This run uses the ASAP7 PDK with modified .lib files. The gates' delay, capacitance and power values were changed, so the results differ from those of the original ASAP7. The other PDK files (.lef, .gds, wire RC) are unchanged.

`config.mk`:
```
export PLATFORM = asap7
export DESIGN_NAME = max7219_rx
export DESIGN_NICKNAME = d
export VERILOG_FILES = /design/src/rtl/max7219_rx.sv
export SDC_FILE = /design/constraint.sdc
export NUM_CORES = 1
export LEC_CHECK = 0
export ABC_AREA = 1
export BUFFER_PORTS_ARGS = -buffer_cell BUFx4_ASAP7_75t_R
export CAP_MARGIN = 10
export CORE_UTILIZATION = 45
export CORNER = TC
export CTS_BUF_LIST = BUFx8_ASAP7_75t_R
export CTS_CLUSTER_DIAMETER = 50
export DETAILED_ROUTE_END_ITERATION = 10
export PLACE_DENSITY = 0.66
export SLEW_MARGIN = 20
export SYNTH_ARGS = -nofsm -noshare
export SYNTH_HDL_FRONTEND = slang
export SYNTH_SLANG_ARGS = --single-unit
export TC_NLDM_LIB_FILES = /design/modified/asap7sc7p5t_AO_RVT_TT_nldm_211120.lib /design/modified/asap7sc7p5t_INVBUF_RVT_TT_nldm_220122.lib /design/modified/asap7sc7p5t_OA_RVT_TT_nldm_211120.lib /design/modified/asap7sc7p5t_SIMPLE_RVT_TT_nldm_211120.lib /design/modified/asap7sc7p5t_SEQ_RVT_TT_nldm_220123.lib
```
`constraint.sdc`:
```
# times in ps, capacitances in fF
create_clock -name clk -period 178 [get_ports clk]
set_input_delay 8.9 -clock clk [delete_from_list [all_inputs] [get_ports clk]]
set_output_delay 8.9 -clock clk [all_outputs]
set_load 3 [all_outputs]
```
`src/rtl/max7219_rx.sv`:
```
// ============================================================================
// Module      : max7219_rx
// Description : MAX7219-compatible serial receiver with a digit/control
//               register file and registered read-back. Define the macro
//               MAX7219_RX_CODEB_EN to enable Code B decoding on read-back.
// Revision    : 1.0 - initial release
// ============================================================================
`default_nettype none

module max7219_rx #(
  parameter int SYNC_STAGES = 2
) (
  input  logic       clk,
  input  logic       rst,
  input  logic       sck,
  input  logic       din,
  input  logic       cs,
  input  logic [2:0] rd_addr,
  output logic [7:0] rd_data,
  output logic [3:0] intensity,
  output logic [2:0] scan_limit,
  output logic       shutdown,
  output logic       disp_test,
  output logic       frame_valid,
  output logic       frame_err
);

  localparam logic [2:0] SETTLED = 3'(SYNC_STAGES + 1);

  logic [SYNC_STAGES-1:0] sck_sync, din_sync, cs_sync;
  logic                   sck_s, din_s, cs_s, sck_d, cs_d;
  logic                   sck_rise, cs_rise, cs_fall;
  logic [2:0]             settle;
  logic                   armed;
  logic [15:0]            shreg;
  logic [4:0]             count;
  logic [7:0]             digit [8];
  logic [7:0]             decode;
  logic [7:0]             rd_next;

  always_ff @(posedge clk) begin
    if (rst) begin
      sck_sync <= '0;
      din_sync <= '0;
      cs_sync  <= '1;
    end else begin
      sck_sync <= {sck_sync[SYNC_STAGES-2:0], sck};
      din_sync <= {din_sync[SYNC_STAGES-2:0], din};
      cs_sync  <= {cs_sync[SYNC_STAGES-2:0], cs};
    end
  end

  assign sck_s    = sck_sync[SYNC_STAGES-1];
  assign din_s    = din_sync[SYNC_STAGES-1];
  assign cs_s     = cs_sync[SYNC_STAGES-1];
  assign sck_rise = sck_s & ~sck_d;
  assign cs_rise  = cs_s & ~cs_d;
  assign cs_fall  = ~cs_s & cs_d;

  // A cs falling edge arms the receiver only once the synchronizers have
  // flushed their reset value, so a frame cut by rst is never resumed.
  always_ff @(posedge clk) begin
    if (rst) begin
      sck_d       <= 1'b0;
      cs_d        <= 1'b1;
      settle      <= '0;
      armed       <= 1'b0;
      shreg       <= '0;
      count       <= '0;
      decode      <= '0;
      intensity   <= '0;
      scan_limit  <= '0;
      shutdown    <= 1'b1;
      disp_test   <= 1'b0;
      frame_valid <= 1'b0;
      frame_err   <= 1'b0;
      for (int i = 0; i < 8; i++) digit[i] <= '0;
    end else begin
      sck_d       <= sck_s;
      cs_d        <= cs_s;
      frame_valid <= 1'b0;
      frame_err   <= 1'b0;
      if (settle != SETTLED) settle <= settle + 3'd1;

      if (cs_fall && settle == SETTLED) begin
        shreg <= '0;
        count <= '0;
        armed <= 1'b1;
      end else if (cs_rise && armed) begin
        armed <= 1'b0;
        if (count == 5'd16) begin
          frame_valid <= 1'b1;
          case (shreg[11:8])
            4'h1, 4'h2, 4'h3, 4'h4,
            4'h5, 4'h6, 4'h7, 4'h8: digit[3'(shreg[11:8] - 4'h1)] <= shreg[7:0];
            4'h9:    decode     <= shreg[7:0];
            4'hA:    intensity  <= shreg[3:0];
            4'hB:    scan_limit <= shreg[2:0];
            4'hC:    shutdown   <= ~shreg[0];
            4'hF:    disp_test  <= shreg[0];
            default: ;
          endcase
        end else begin
          frame_err <= 1'b1;
        end
      end else if (armed && !cs_s && sck_rise) begin
        shreg <= {shreg[14:0], din_s};
        if (count != 5'd17) count <= count + 5'd1;
      end
    end
  end

`ifdef MAX7219_RX_CODEB_EN
  function automatic logic [6:0] code_b(input logic [3:0] v);
    case (v)
      4'h0: code_b = 7'h7E;  4'h1: code_b = 7'h30;
      4'h2: code_b = 7'h6D;  4'h3: code_b = 7'h79;
      4'h4: code_b = 7'h33;  4'h5: code_b = 7'h5B;
      4'h6: code_b = 7'h5F;  4'h7: code_b = 7'h70;
      4'h8: code_b = 7'h7F;  4'h9: code_b = 7'h7B;
      4'hA: code_b = 7'h01;  4'hB: code_b = 7'h4F;
      4'hC: code_b = 7'h37;  4'hD: code_b = 7'h0E;
      4'hE: code_b = 7'h67;  default: code_b = 7'h00;
    endcase
  endfunction
  logic unused_bits;
  assign unused_bits = ^shreg[15:12];
`else
  logic unused_bits;
  assign unused_bits = ^{shreg[15:12], decode};
`endif

  always_comb begin
    rd_next = digit[rd_addr];
`ifdef MAX7219_RX_CODEB_EN
    if (decode[rd_addr]) rd_next = {digit[rd_addr][7], code_b(digit[rd_addr][3:0])};
`endif
    if (disp_test)                 rd_next = 8'hFF;
    else if (shutdown)             rd_next = 8'h00;
    else if (rd_addr > scan_limit) rd_next = 8'h00;
  end

  always_ff @(posedge clk) begin
    if (rst) rd_data <= 8'h00;
    else     rd_data <= rd_next;
  end

endmodule

`default_nettype wire

```
`asap7_excerpts/config.mk`:
```
# Some lines of asap7/config.mk
# The design's config.mk overrides what is set with ?=.
export DONT_USE_CELLS          = *x1p*_ASAP7* *xp*_ASAP7*
export DONT_USE_CELLS          += SDF* ICG*
export IO_PLACER_H             ?= M4
export IO_PLACER_V             ?= M5
export PLACE_DENSITY ?= 0.60
export MIN_ROUTING_LAYER       ?= M2
export MIN_CLK_ROUTING_LAYER   ?= M4
export MAX_ROUTING_LAYER       ?= M7
```
`asap7_excerpts/tech.lef`:
```
# Some lines of asap7/lef/asap7_tech_1x_201209.lef
LAYER M1
  TYPE ROUTING ;
  DIRECTION VERTICAL ;
  PITCH 0.036 ;
  WIDTH 0.018 ;
END M1
LAYER M2
  TYPE ROUTING ;
  DIRECTION HORIZONTAL ;
  WIDTH 0.018 ;
  PITCH 0.045 0.036 ;
END M2
LAYER M3
  TYPE ROUTING ;
  DIRECTION VERTICAL ;
  PITCH 0.036 ;
  WIDTH 0.018 ;
END M3
LAYER M4
  TYPE ROUTING ;
  DIRECTION HORIZONTAL ;
  PITCH 0.048 ;
  WIDTH 0.024 ;
END M4
LAYER M5
  TYPE ROUTING ;
  DIRECTION VERTICAL ;
  PITCH 0.048 ;
  WIDTH 0.024 ;
END M5
LAYER M6
  TYPE ROUTING ;
  DIRECTION HORIZONTAL ;
  PITCH 0.064 ;
  WIDTH 0.032 ;
END M6
LAYER M7
  TYPE ROUTING ;
  DIRECTION VERTICAL ;
  PITCH 0.064 ;
  WIDTH 0.032 ;
  TYPE ROUTING ;
  DIRECTION VERTICAL ;
END M7
# Some lines of asap7/lef/asap7sc7p5t_28_R_1x_220121a.lef
SITE asap7sc7p5t
  CLASS CORE ;
  SIZE 0.054 BY 0.270 ;
END asap7sc7p5t
```
`asap7_excerpts/setRC.tcl`:
```
# Some lines of asap7/setRC.tcl
# kohm/um and fF/um, for estimates until the routed wires are extracted.
set_layer_rc -layer M2 -resistance 4.62311E-02 -capacitance 1.84542E-01
set_layer_rc -layer M3 -resistance 3.63251E-02 -capacitance 1.53955E-01
set_layer_rc -layer M4 -resistance 2.03083E-02 -capacitance 1.89434E-01
set_layer_rc -layer M5 -resistance 1.93005E-02 -capacitance 1.71593E-01
set_layer_rc -layer M6 -resistance 1.18619E-02 -capacitance 1.76146E-01
set_layer_rc -layer M7 -resistance 1.25311E-02 -capacitance 1.47030E-01
set_wire_rc -signal -resistance 3.23151E-02 -capacitance 1.73323E-01
set_wire_rc -clock -resistance 5.13971E-02 -capacitance 1.44549E-01
```
`asap7_excerpts/modified/cells.lib`:
```
/* Modified .lib (not the original ASAP7 values) */
/* Excerpt of the modified library that the flow read. It holds, for a selection of cell families,
   the type with the most total area after synthesis of run 1. It also covers part of the worst
   setup path after synthesis of run 1. Delay tables are given for some arcs of that path, cut to
   the rows and columns near its slews and loads. Of an arc's conditions, only those that set its
   delay on the path are kept. The other tables are samples, cut to their first index points. All
   files have the units and conditions of the first. Everything else is left out. */
/* /design/modified/asap7sc7p5t_AO_RVT_TT_nldm_211120.lib (modified) */
library (asap7sc7p5t_AO_RVT_TT_nldm_211120) {
  delay_model : table_lookup;
  capacitive_load_unit (1,ff);
  leakage_power_unit : "1pW";
  time_unit : "1ps";
  voltage_unit : "1V";
  nom_voltage : 0.7;
  lu_table_template (delay_template_7x7_x1) {
    variable_1 : input_net_transition;
    variable_2 : total_output_net_capacitance;
  }
  cell (AO21x1_ASAP7_75t_R) {
    area : 0.08748;
    leakage_power () {
      value : 121.333;
    }
    pin (Y) {
      direction : output;
      function : "(A1 * A2) + (B)";
      timing () {
        related_pin : "A1";
        timing_sense : positive_unate;
        timing_type : combinational;
        cell_rise (delay_template_7x7_x1) {
          index_1 ("5, 10, 20");
          index_2 ("0.72, 1.44");
          values ( \
            "16.6602, 19.9302", \
            "17.7672, 21.0356", \
            "19.8007, 23.0725" \
          );
        }
      }
    }
    pin (A1) {
      direction : input;
      capacitance : 0.561585;
    }
    pin (A2) {
      direction : input;
      capacitance : 0.57572;
    }
    pin (B) {
      direction : input;
      capacitance : 0.576444;
    }
  }
}
/* /design/modified/asap7sc7p5t_INVBUF_RVT_TT_nldm_220122.lib (modified) */
library (asap7sc7p5t_INVBUF_RVT_TT_nldm_211120) {
  lu_table_template (delay_template_7x7_x1) {
    variable_1 : input_net_transition;
    variable_2 : total_output_net_capacitance;
  }
  cell (BUFx12f_ASAP7_75t_R) {
    area : 0.26244;
    leakage_power () {
      value : 646.651;
    }
    pin (Y) {
      direction : output;
      function : "A";
      timing () {
        related_pin : "A";
        timing_sense : positive_unate;
        timing_type : combinational;
        cell_rise (delay_template_7x7_x1) {
          index_1 ("10, 20, 40");
          index_2 ("11.52, 23.04");
          values ( \
            "15.2467, 18.7578", \
            "17.7587, 21.2724", \
            "21.6079, 25.1926" \
          );
        }
      }
    }
    pin (A) {
      direction : input;
      capacitance : 2.08516;
    }
  }
  cell (INVx1_ASAP7_75t_R) {
    area : 0.04374;
    leakage_power () {
      value : 35.2996;
    }
    pin (Y) {
      direction : output;
      function : "!A";
      timing () {
        related_pin : "A";
        timing_sense : negative_unate;
        timing_type : combinational;
        cell_rise (delay_template_7x7_x1) {
          index_1 ("5, 10, 20");
          index_2 ("0.72, 1.44");
          values ( \
            "6.49272, 9.25077", \
            "8.1774, 10.9189", \
            "10.8976, 14.3525" \
          );
        }
      }
    }
    pin (A) {
      direction : input;
      capacitance : 0.489743;
    }
  }
}
/* /design/modified/asap7sc7p5t_OA_RVT_TT_nldm_211120.lib (modified) */
library (asap7sc7p5t_OA_RVT_TT_nldm_211120) {
  lu_table_template (delay_template_7x7_x1) {
    variable_1 : input_net_transition;
    variable_2 : total_output_net_capacitance;
  }
  power_lut_template (power_template_7x7_x1) {
    variable_1 : input_transition_time;
    variable_2 : total_output_net_capacitance;
  }
  cell (OAI21x1_ASAP7_75t_R) {
    area : 0.11664;
    leakage_power () {
      value : 117.671;
    }
    pin (Y) {
      direction : output;
      function : "(!A1 * !A2) + (!B)";
      timing () {
        related_pin : "B";
        timing_sense : negative_unate;
        timing_type : combinational;
        when : "(!A1 * A2)";
        cell_rise (delay_template_7x7_x1) {
          index_1 ("10, 20");
          index_2 ("0.72, 1.44, 2.88");
          values ( \
            "5.77792, 7.01128, 9.22731", \
            "7.6459, 9.33014, 12.0751" \
          );
        }
      }
      internal_power () {
        related_pin : "B";
        when : "(!A1 * A2)";
        rise_power (power_template_7x7_x1) {
          index_1 ("5, 10");
          index_2 ("0.72, 1.44, 2.88");
          values ( \
            "0.312815, 0.316175, 0.321573", \
            "0.303703, 0.309788, 0.312" \
          );
        }
      }
    }
    pin (A1) {
      direction : input;
      capacitance : 0.767556;
    }
    pin (A2) {
      direction : input;
      capacitance : 0.657223;
    }
    pin (B) {
      direction : input;
      capacitance : 0.862976;
    }
  }
}
/* /design/modified/asap7sc7p5t_SIMPLE_RVT_TT_nldm_211120.lib (modified) */
library (asap7sc7p5t_SIMPLE_RVT_TT_nldm_211120) {
  lu_table_template (delay_template_7x7_x1) {
    variable_1 : input_net_transition;
    variable_2 : total_output_net_capacitance;
  }
  power_lut_template (power_template_7x7_x1) {
    variable_1 : input_transition_time;
    variable_2 : total_output_net_capacitance;
  }
  cell (AND2x2_ASAP7_75t_R) {
    area : 0.08748;
    leakage_power () {
      value : 163.267;
    }
    pin (Y) {
      direction : output;
      function : "(A * B)";
    }
    pin (A) {
      direction : input;
      capacitance : 0.372161;
    }
    pin (B) {
      direction : input;
      capacitance : 0.405268;
    }
  }
  cell (AND3x1_ASAP7_75t_R) {
    area : 0.08748;
    pin (Y) {
      direction : output;
      function : "(A * B * C)";
      timing () {
        related_pin : "B";
        timing_sense : positive_unate;
        timing_type : combinational;
        cell_rise (delay_template_7x7_x1) {
          index_1 ("20, 40, 80");
          index_2 ("2.88, 5.76");
          values ( \
            "24.4705, 32.3863", \
            "27.2305, 35.1939", \
            "31.241, 39.3242" \
          );
        }
      }
    }
    pin (A) {
      direction : input;
      capacitance : 0.454111;
    }
    pin (B) {
      direction : input;
      capacitance : 0.425822;
    }
    pin (C) {
      direction : input;
      capacitance : 0.425263;
    }
  }
  cell (NAND3x1_ASAP7_75t_R) {
    area : 0.16038;
    leakage_power () {
      value : 136.874;
    }
    pin (Y) {
      direction : output;
      function : "(!A) + (!B) + (!C)";
      internal_power () {
        related_pin : "C";
        rise_power (power_template_7x7_x1) {
          index_1 ("5, 10");
          index_2 ("0.72, 1.44");
          values ( \
            "0.472662, 0.472615", \
            "0.463722, 0.465951" \
          );
        }
      }
    }
    pin (A) {
      direction : input;
      capacitance : 1.30652;
    }
    pin (B) {
      direction : input;
      capacitance : 1.27293;
    }
    pin (C) {
      direction : input;
      capacitance : 1.22008;
    }
  }
  cell (NAND3x2_ASAP7_75t_R) {
    area : 0.2916;
    pin (Y) {
      direction : output;
      function : "(!A) + (!B) + (!C)";
      timing () {
        related_pin : "A";
        timing_sense : negative_unate;
        timing_type : combinational;
        cell_fall (delay_template_7x7_x1) {
          index_1 ("20, 40, 80");
          index_2 ("1.44, 2.88, 5.76, 11.52");
          values ( \
            "7.28062, 9.12306, 12.1501, 17.6509", \
            "9.00112, 11.5077, 15.5401, 21.8481", \
            "10.8509, 14.2572, 19.6788, 28.0772" \
          );
        }
      }
    }
    pin (A) {
      direction : input;
      capacitance : 2.67028;
    }
    pin (B) {
      direction : input;
      capacitance : 2.61021;
    }
    pin (C) {
      direction : input;
      capacitance : 2.40852;
    }
  }
  cell (NOR2x1_ASAP7_75t_R) {
    area : 0.08748;
    leakage_power () {
      value : 85.3453;
    }
    pin (Y) {
      direction : output;
      function : "(!A * !B)";
    }
    pin (A) {
      direction : input;
      capacitance : 0.660898;
    }
    pin (B) {
      direction : input;
      capacitance : 0.671339;
    }
  }
  cell (NOR2x2_ASAP7_75t_R) {
    area : 0.1458;
    pin (Y) {
      direction : output;
      function : "(!A * !B)";
      timing () {
        related_pin : "A";
        timing_sense : negative_unate;
        timing_type : combinational;
        cell_rise (delay_template_7x7_x1) {
          index_1 ("10, 20, 40");
          index_2 ("1.44, 2.88");
          values ( \
            "9.72939, 12.3187", \
            "11.8453, 14.7373", \
            "14.6693, 18.141" \
          );
        }
      }
    }
    pin (A) {
      direction : input;
      capacitance : 1.27432;
    }
    pin (B) {
      direction : input;
      capacitance : 1.35355;
    }
  }
  cell (OR2x2_ASAP7_75t_R) {
    area : 0.08748;
    leakage_power () {
      value : 177.219;
    }
    pin (Y) {
      direction : output;
      function : "(A) + (B)";
      timing () {
        related_pin : "A";
        timing_sense : positive_unate;
        timing_type : combinational;
        cell_rise (delay_template_7x7_x1) {
          index_1 ("5, 10, 20");
          index_2 ("1.44, 2.88");
          values ( \
            "19.8115, 23.424", \
            "21.7005, 25.3301", \
            "25.3062, 28.8889" \
          );
        }
      }
    }
    pin (A) {
      direction : input;
      capacitance : 0.461112;
    }
    pin (B) {
      direction : input;
      capacitance : 0.473895;
    }
  }
}
/* /design/modified/asap7sc7p5t_SEQ_RVT_TT_nldm_220123.lib (modified) */
library (asap7sc7p5t_SEQ_RVT_TT_nldm_220123) {
  lu_table_template (delay_template_7x7) {
    variable_1 : input_net_transition;
    variable_2 : total_output_net_capacitance;
  }
  power_lut_template (passive_power_template_7x1) {
    variable_1 : input_transition_time;
  }
  cell (DFFHQNx1_ASAP7_75t_R) {
    area : 0.2916;
    leakage_power () {
      value : 257.305;
    }
    pin (QN) {
      direction : output;
      function : "IQN";
      timing () {
        related_pin : "CLK";
        timing_sense : non_unate;
        timing_type : rising_edge;
        cell_rise (delay_template_7x7) {
          index_1 ("5, 10");
          index_2 ("2.88, 5.76, 11.52");
          values ( \
            "52.5315, 64.2422, 85.0407", \
            "54.0565, 65.7656, 86.5642" \
          );
        }
      }
    }
    pin (CLK) {
      direction : input;
      capacitance : 0.34181;
      internal_power () {
        when : "(!D * !QN)";
        fall_power (passive_power_template_7x1) {
          index_1 ("5, 10");
          values ( \
            "0.631221, 0.627446" \
          );
        }
      }
    }
    pin (D) {
      direction : input;
      capacitance : 0.402352;
    }
    ff (IQN,IQNN) {
      clocked_on : "CLK";
      next_state : "!D";
    }
  }
}
```
(results with the modified .lib)
* Cells and area after synthesis of run 1, for the excerpt's cell types
** Instances and area
- DFFHQNx1 :: count 112, area of all instances 32.659 sq um
- OAI21x1 :: count 129, area of all instances 15.047 sq um
- NAND3x1 :: count 67, area of all instances 10.745 sq um
- AND2x2 :: count 55, area of all instances 4.811 sq um
- NOR2x1 :: count 40, area of all instances 3.499 sq um
- INVx1 :: count 59, area of all instances 2.581 sq um
- AO21x1 :: count 22, area of all instances 1.925 sq um
- BUFx12f :: count 7, area of all instances 1.837 sq um
- AND3x1 :: count 20, area of all instances 1.750 sq um
- NAND3x2 :: count 1, area of all instances 0.292 sq um
- NOR2x2 :: count 2, area of all instances 0.292 sq um
- OR2x2 :: count 2, area of all instances 0.175 sq um
- other types (16) :: count 106, area of all instances 10.381 sq um
- total :: count 622, area of all instances 85.993 sq um

* Worst setup path after synthesis of run 1, arc by arc
OpenSTA, ideal clock, no wires.
** Launch
- Path type :: register -> register
- Clock arrival at the launching flip-flop :: 0.0 ps
** Arcs
- DFFHQNx1 :: arc CLK -> QN, edges rise -> rise, input slew 0.0 ps, fanout 5, load capacitance 3.71 fF, cell delay 54.4 ps, arrival at the output 54.4 ps
- AND3x1 :: arc B -> Y, edges rise -> rise, input slew 38.7 ps, fanout 3, load capacitance 4.22 fF, cell delay 30.8 ps, arrival at the output 85.1 ps
- NAND3x2 :: arc A -> Y, edges rise -> fall, input slew 28.5 ps, fanout 4, load capacitance 4.00 fF, cell delay 11.5 ps, arrival at the output 96.6 ps
- NOR2x2 :: arc A -> Y, edges fall -> rise, input slew 14.9 ps, fanout 1, load capacitance 2.09 fF, cell delay 12.0 ps, arrival at the output 108.6 ps
- BUFx12f :: arc A -> Y, edges rise -> rise, input slew 13.0 ps, fanout 10, load capacitance 17.73 fF, cell delay 17.9 ps, arrival at the output 126.5 ps
- BUFx12f :: arc A -> Y, edges rise -> rise, input slew 14.8 ps, fanout 10, load capacitance 13.05 fF, cell delay 16.9 ps, arrival at the output 143.4 ps
- NAND3x1 :: arc A -> Y, edges rise -> fall, input slew 11.9 ps, fanout 1, load capacitance 0.86 fF, cell delay 6.3 ps, arrival at the output 149.7 ps
- OAI21x1 :: arc B -> Y, edges fall -> rise, input slew 11.1 ps, fanout 1, load capacitance 0.40 fF, cell delay 5.4 ps, arrival at the output 155.1 ps
** At the end point
- Data arrival time :: 155.1 ps
- Data required time :: 160.1 ps
- Path slack :: 5.1 ps

(results with the modified .lib)
==> flow_metrics.env, run 1 <==
export IMPL_worst_slew_pin_slew_ps=70.1
export IMPL_vias=5179
export IMPL_synth_compound_area_share_pct=22.6
export IMPL_worstPathRequired_ps=209
export IMPL_fmax_mhz=5710
export IMPL_outcome="complete, no violations"
export IMPL_m3_length_um=752
export IMPL_fin_crit_ps=175
export IMPL_p_seq_share_pct=65.6
export IMPL_r2r_slack_ps=3
export IMPL_wl_per_cell_um=1.94
export IMPL_start_util_pct=46.3
export IMPL_cts_tree="built"
export IMPL_dp_hpwl_um=1130
export IMPL_diodes=0
export IMPL_overflow=0
export IMPL_final_antenna_net_count=0
export IMPL_ys_types=28
export IMPL_fin_nets=683
export IMPL_synthCells=622
export IMPL_maxCapViolations=0
export IMPL_syn_cell_area_um2=86.0
export IMPL_synthXorXnorAreaFrac_pct=0
export IMPL_cts_max_level=3
export IMPL_ys_seq_area_share_pct=38.0
export IMPL_wl_um=1510
export IMPL_grt_max_degree=29
export IMPL_p_comb_share_pct=6.2
export IMPL_yosys_area_top_type="DFFHQNx1"
export IMPL_power_internal_w=0.00101
export IMPL_crit_path_end_kind="flop"
export IMPL_grt_pass1_wl_um=2420
export IMPL_dieWidth_um=15.8
export IMPL_finalPower_w=0.00127
export IMPL_yosys_warnings=1
export IMPL_topRoutingLayerUsed="M5"
export IMPL_syn_num_nets=630
export IMPL_leakagePower_nw=85.0
export IMPL_yosys_register_bits=112
export IMPL_design_area_um2=94.9
export IMPL_final_seq_area_um2=32.7
export IMPL_power_density_nw_per_um2=13300
export IMPL_rsz0062_at_grt="yes"
export IMPL_gp_congestion=0.600
export IMPL_yosysTopAreaCellShare_pct=38.0
export IMPL_die_h_um=15.8
export IMPL_drt_pass1_iterations=4
export IMPL_maxSlewHeadroom_pct=78.1
export IMPL_synth_comb_area_leader="simple AND/OR/NAND/NOR gates"
export IMPL_post_route_period_util_pct=98.4
export IMPL_cts_buffers=9
export IMPL_drv_slew=0
export IMPL_core_area_um2=186
export IMPL_route_m4_wl_um=68
export IMPL_cts_buffer_depth=2
export IMPL_clk_pin_slew_ps=15
export IMPL_setup_viol=0
export IMPL_num_fill_cells=905
export IMPL_cts_root_buf="BUFx8"
export IMPL_cts_sinks=112
export IMPL_setup_tns_ps=0
export IMPL_detailed_place_area_um2=91.3
export IMPL_finalHoldViolCount=0
export IMPL_port_buffers=26
export IMPL_sw_frac_of_total_pct=19.8
export IMPL_multi_input_area_um2=45.2
export IMPL_crit_type="reg -> reg"
export IMPL_vias_per_cell=6.64
export IMPL_drive_above_1_share_pct=26.3
export IMPL_ir_drop_mv=3.77
export IMPL_io_pins=27
export IMPL_clockPowerShare_pct=28.2
export IMPL_crit_path_start_kind="flop"
export IMPL_m2_length_um=659
export IMPL_num_rows=50
export IMPL_syn2layout_area_growth_pct=10.3
export IMPL_fin_skew_ps=3.73
export IMPL_drc=0
export IMPL_synth_area_leaders="DFFHQNx1 38%, OAI21x1 17%, NAND3x1 12%, AND2x2 5.6%, NOR2x1 4.1%"
export IMPL_dieArea_um2=250
export IMPL_worstPathMaxFanout=8
export IMPL_hp_class="in -> reg"
export IMPL_synth_simple_gate_area_share_pct=29.9
export IMPL_synthAdderAreaFrac_pct=0
export IMPL_syn_area_per_cell_um2=0.138
export IMPL_grt_pass1_vias=4888
export IMPL_cp_arrival_ps=206
export IMPL_drt_iter0_drc=73
export IMPL_gr_usage_all_layers_pct=7.63
export IMPL_clock_latency_ps=43
export IMPL_netSwitchingPower_w=0.000251
power groups by stage:
| stage | sequential [W] | combinational, W | clock [W] |
|---|---|---|---|
| after floorplan | 0.000854 | 0.0000616 | 0 |
| after detailed placement | 0.000854 | 0.0000745 | 0 |
| after global routing | 0.000828 | 0.0000828 | 0.000387 |
| after CTS | 0.000831 | 0.0000763 | 0.000364 |
| final | 0.000830 | 0.0000780 | 0.000358 |
| after global placement | 0.000854 | 0.0000738 | 0 |
worst paths after layout:
kind | from | endpoint | cells past startpoint
hold reg to reg | cs_sync[0]$_SDFF_PP1_ | cs_sync[1]$_SDFF_PP1_ | 1
setup / recovery | shreg[8]$_SDFFE_PP0P_ | digit[7][3]$_SDFFCE_PN0P_ | 8
hold / removal | rst | settle[0]$_SDFFE_PP0P_ | 4
setup reg to reg | shreg[8]$_SDFFE_PP0P_ | digit[7][3]$_SDFFCE_PN0P_ | 8
layout make-up:
| type | count | share of cell area (%) |
|---|---|---|
| sequential | 112 | 34.4 |
| clock inverter | 5 | 0.384 |
| inverter | 70 | 3.46 |
| timing repair buffer | 84 | 9.04 |
| tap | 100 | 3.07 |
| clock buffer | 11 | 2.03 |
| multi-input combinational | 398 | 47.6 |
Yosys cell counts, drive strengths merged:
cell type and n:
AND2 55, AND3 20, AND4 1, AO21 22, AOI21 4, AOI211 8, BUF 42, DFFHQN 112
INV 70, NAND2 41, NAND3 68, NOR2 42, NOR3 1, OA21 2, OA211 1, OAI21 129
OAI22 2, OR2 2
cells in the final DEF, fill, tap and decap left out, types with 4 or more instances in the layout:
cell,n
AOI21x1,4
BUFx8,11
NOR2x1,40
BUFx4,26
OAI21x1,129
AOI211x1,8
BUFx6f,10
INVx2,10
DFFHQNx1,112
AND2x2,55
INVx3,6
BUFx3,39
NAND3x1,67
NAND2x1,38
BUFx2,6
AO21x1,22
INVx1,58
AND3x1,20
per-stage QoR:
step	hold slack (ps)	cells	utilization, %	worst slack (ps)
2_1_floorplan	11.0	622	-	5.07
3_3_place_gp	29.5	752	49.1	4.31
3_5_place_dp	29.6	752	49.1	0.660
4_1_cts	7.03	774	50.6	1.08
5_1_grt	6.40	780	51.0	-2.45
6_report	8.03	780	51.0	2.85
state kept, by name, summed over array words and instances, names as in the netlist, 2 cells and up:
signal      cells
intensity       4
cs_sync         2
rd_data         8
digit          64
sck_sync        2
din_sync        2
settle          3
count           5
scan_limit      3
shreg          12
logic make-up (layout without fill, tap and decap cells):
family	Yosys count	in the layout
flops	112	112
compound gates	168	168
simple gates	230	230
buf+inv	112	170
worst max-delay path, cell delays in order (launching register included):
cell and delay, ps:
DFFHQNx1 58, AND2x2 19, NAND3x1 8, INVx1 10, NOR2x1 13, NAND2x2 19
OAI21x1 10, BUFx6f 17, OAI21x1 9
routing by layer:
layer	GRT usage (%)	up-vias
M1	-	2131
M2	18.3	2886
M3	15.3	137
M4	1.32	25
M5	2.03	0
M6	0	0
M7	0	-
what timing repair did:
action / in CTS / in global routing
setup endpoints to repair: 0 / 67
gates resized for setup: 0 / 5
setup buffers: 0 / 5
endpoints found under the hold margin: 10 / 0
hold buffers: 6 / 0
Note: power is estimated with default switching activity, not from simulation.
==> run 2, diff against run 1 <==
Settings changed: MAX_ROUTING_LAYER set to M5.
(results with the modified .lib)
==> flow_metrics.env, run 2 (same netlist as run 1, synthesis figures left out) <==
export IMPL_outcome="complete, no violations"
export IMPL_post_route_period_util_pct=98.1
export IMPL_cts_max_level=3
export IMPL_die_h_um=15.8
export IMPL_stdcell_count=782
export IMPL_critical_path_startpoint="shreg[8]$_SDFFE_PP0P_"
export IMPL_design_area_um2=95.0
export IMPL_drt_iter0_drc=59
export IMPL_cts_tree="built"
export IMPL_hp_class="in -> reg"
export IMPL_worstPathMaxFanout=16
export IMPL_mostFrequentLayoutCells="129 x OAI21x1, 112 x DFFHQNx1, 67 x NAND3x1"
export IMPL_cts_buffers=9
export IMPL_m2_length_um=661
export IMPL_worst_r2r_path_depth=7
export IMPL_clock_latency_ps=42
export IMPL_crit_path_start_kind="flop"
export IMPL_worstPathRequired_ps=208
export IMPL_maxSlewHeadroom_pct=77.6
export IMPL_fin_nets=685
export IMPL_critical_path_top_delay_family="simple AND/OR/NAND/NOR gates"
export IMPL_overflow=0
export IMPL_largest_register="digit"
export IMPL_dieArea_um2=250
export IMPL_num_rows=50
export IMPL_drv_slew=0
export IMPL_detailed_place_area_um2=91.4
export IMPL_critPathSlowestCell="DFFHQNx1"
export IMPL_wl_per_cell_um=1.94
export IMPL_cts_buffer_depth=2
export IMPL_crit_cells=7
export IMPL_crit_type="reg -> reg"
export IMPL_gp_congestion=0.630
export IMPL_cts_sinks=112
export IMPL_finalHoldViolCount=0
export IMPL_fin_skew_ps=3.30
export IMPL_whs_path_depth=4
export IMPL_clk_pin_slew_ps=16
export IMPL_m3_length_um=755
export IMPL_drc=0
export IMPL_placedCellCount=753
export IMPL_grt_pass1_wl_um=2420
export IMPL_slowest_delay_ps=57
export IMPL_rsz0062_at_grt="yes"
export IMPL_syn2layout_area_growth_pct=10.5
export IMPL_route_m4_wl_um=63
export IMPL_final_common_cell="OAI21x1"
export IMPL_postLayoutCoreUtil_pct=51.1
export IMPL_vias_per_cell=6.57
export IMPL_io_pins=27
export IMPL_holdWs_ps=8.04
export IMPL_cts_root_buf="BUFx8"
export IMPL_final_antenna_net_count=0
export IMPL_cp_num_buf_inv=1
export IMPL_crit_path_end_kind="flop"
export IMPL_wl_um=1520
export IMPL_critPathMostFrequentCell="NAND3x1"
export IMPL_ir_drop_mv=4.08
export IMPL_largest_register_ffs=64
export IMPL_r2r_start="shreg[8]$_SDFFE_PP0P_"
export IMPL_grt_pass1_vias=4849
export IMPL_setup_viol=0
export IMPL_fmax_mhz=5720
export IMPL_drt_pass1_iterations=2
export IMPL_grt_max_degree=29
export IMPL_vias=5134
export IMPL_num_fill_cells=924
export IMPL_maxCapViolations=0
export IMPL_dieWidth_um=15.8
export IMPL_worst_slew_pin_slew_ps=71.8
export IMPL_worstPathCellList="AND2x2 > NAND3x1 > NAND3x1 > NOR2x2 > BUFx10 > NAND3x1 > OAI21x1"
export IMPL_power_density_nw_per_um2=13300
export IMPL_gr_usage_all_layers_pct=9.98
export IMPL_fin_crit_ps=175
export IMPL_leakagePower_nw=85.3
export IMPL_start_util_pct=46.3
export IMPL_diodes=0
export IMPL_core_area_um2=186
export IMPL_cp_arrival_ps=205
export IMPL_worstHoldStart="rst"
export IMPL_drive_above_1_share_pct=27.0
export IMPL_largestRegisters="digit x64, shreg x12, rd_data x8"
export IMPL_port_buffers=26
export IMPL_dp_hpwl_um=1110
==> run 2: per-layer routing <==
| layer | GRT usage [%] | vias up | part of all wire, % |
|---|---|---|---|
| M2 | 18.5 | 2836 | 44 |
| M4 | 1.24 | 28 | 4.2 |
| M1 | - | 2135 | - |
| M6 | - | 0 | 0 |
| M5 | 2.41 | 0 | 2.3 |
| M7 | - | - | 0 |
| M3 | 15.2 | 135 | 50 |
==> run 2: cell type report <==
class	count	area [um^2]	area share [%]
Clock buffer	10	1.75	1.84
Clock inverter	6	0.496	0.522
Inverter	70	3.30	3.47
Multi-Input combinational cell	398	45.2	47.6
Sequential cell	112	32.7	34.4
Tap cell	100	2.92	3.07
Timing Repair Buffer	86	8.66	9.11
==> run 2: what timing repair did <==
action,CTS,global route
setup buffers,0,5
gates resized for setup,0,9
setup endpoints to repair,0,70
hold buffers,6,0
hold endpoints to repair,10,0
==> run 2: worst paths after layout <==
check                                                  to  slack [ps]
worst min register to register      cs_sync[1]$_SDFF_PP1_          39
worst max-delay path            digit[1][5]$_SDFFCE_PN0P_           3
worst min-delay path               settle[0]$_SDFFE_PP0P_           8
worst max register to register  digit[1][5]$_SDFFCE_PN0P_           3
==> run 2: metrics by stage <==
step	total power (W)	TNS, ps	setup WS [ps]
5_1_grt	0.00130	-98.4	-2.88
3_5_place_dp	0.000928	0	2.29
6_report	0.00127	0	3.31
2_1_floorplan	0.000915	0	5.07
3_3_place_gp	0.000928	0	4.16
4_1_cts	0.00127	0	1.66
==> run 2: power by group <==
group | internal (W) | switching [W]
sequential | 0.000827 | 0.00000215
combinational | 0.0000289 | 0.0000486
clock | 0.000150 | 0.000211
total | 0.00101 | 0.000261
==> run 2: worst min-delay path: cells and delay by family <==
family / cells / cell delay (ps)
buffers and inverters: 3 / 44
AO/OA/AOI/OAI: 1 / 8
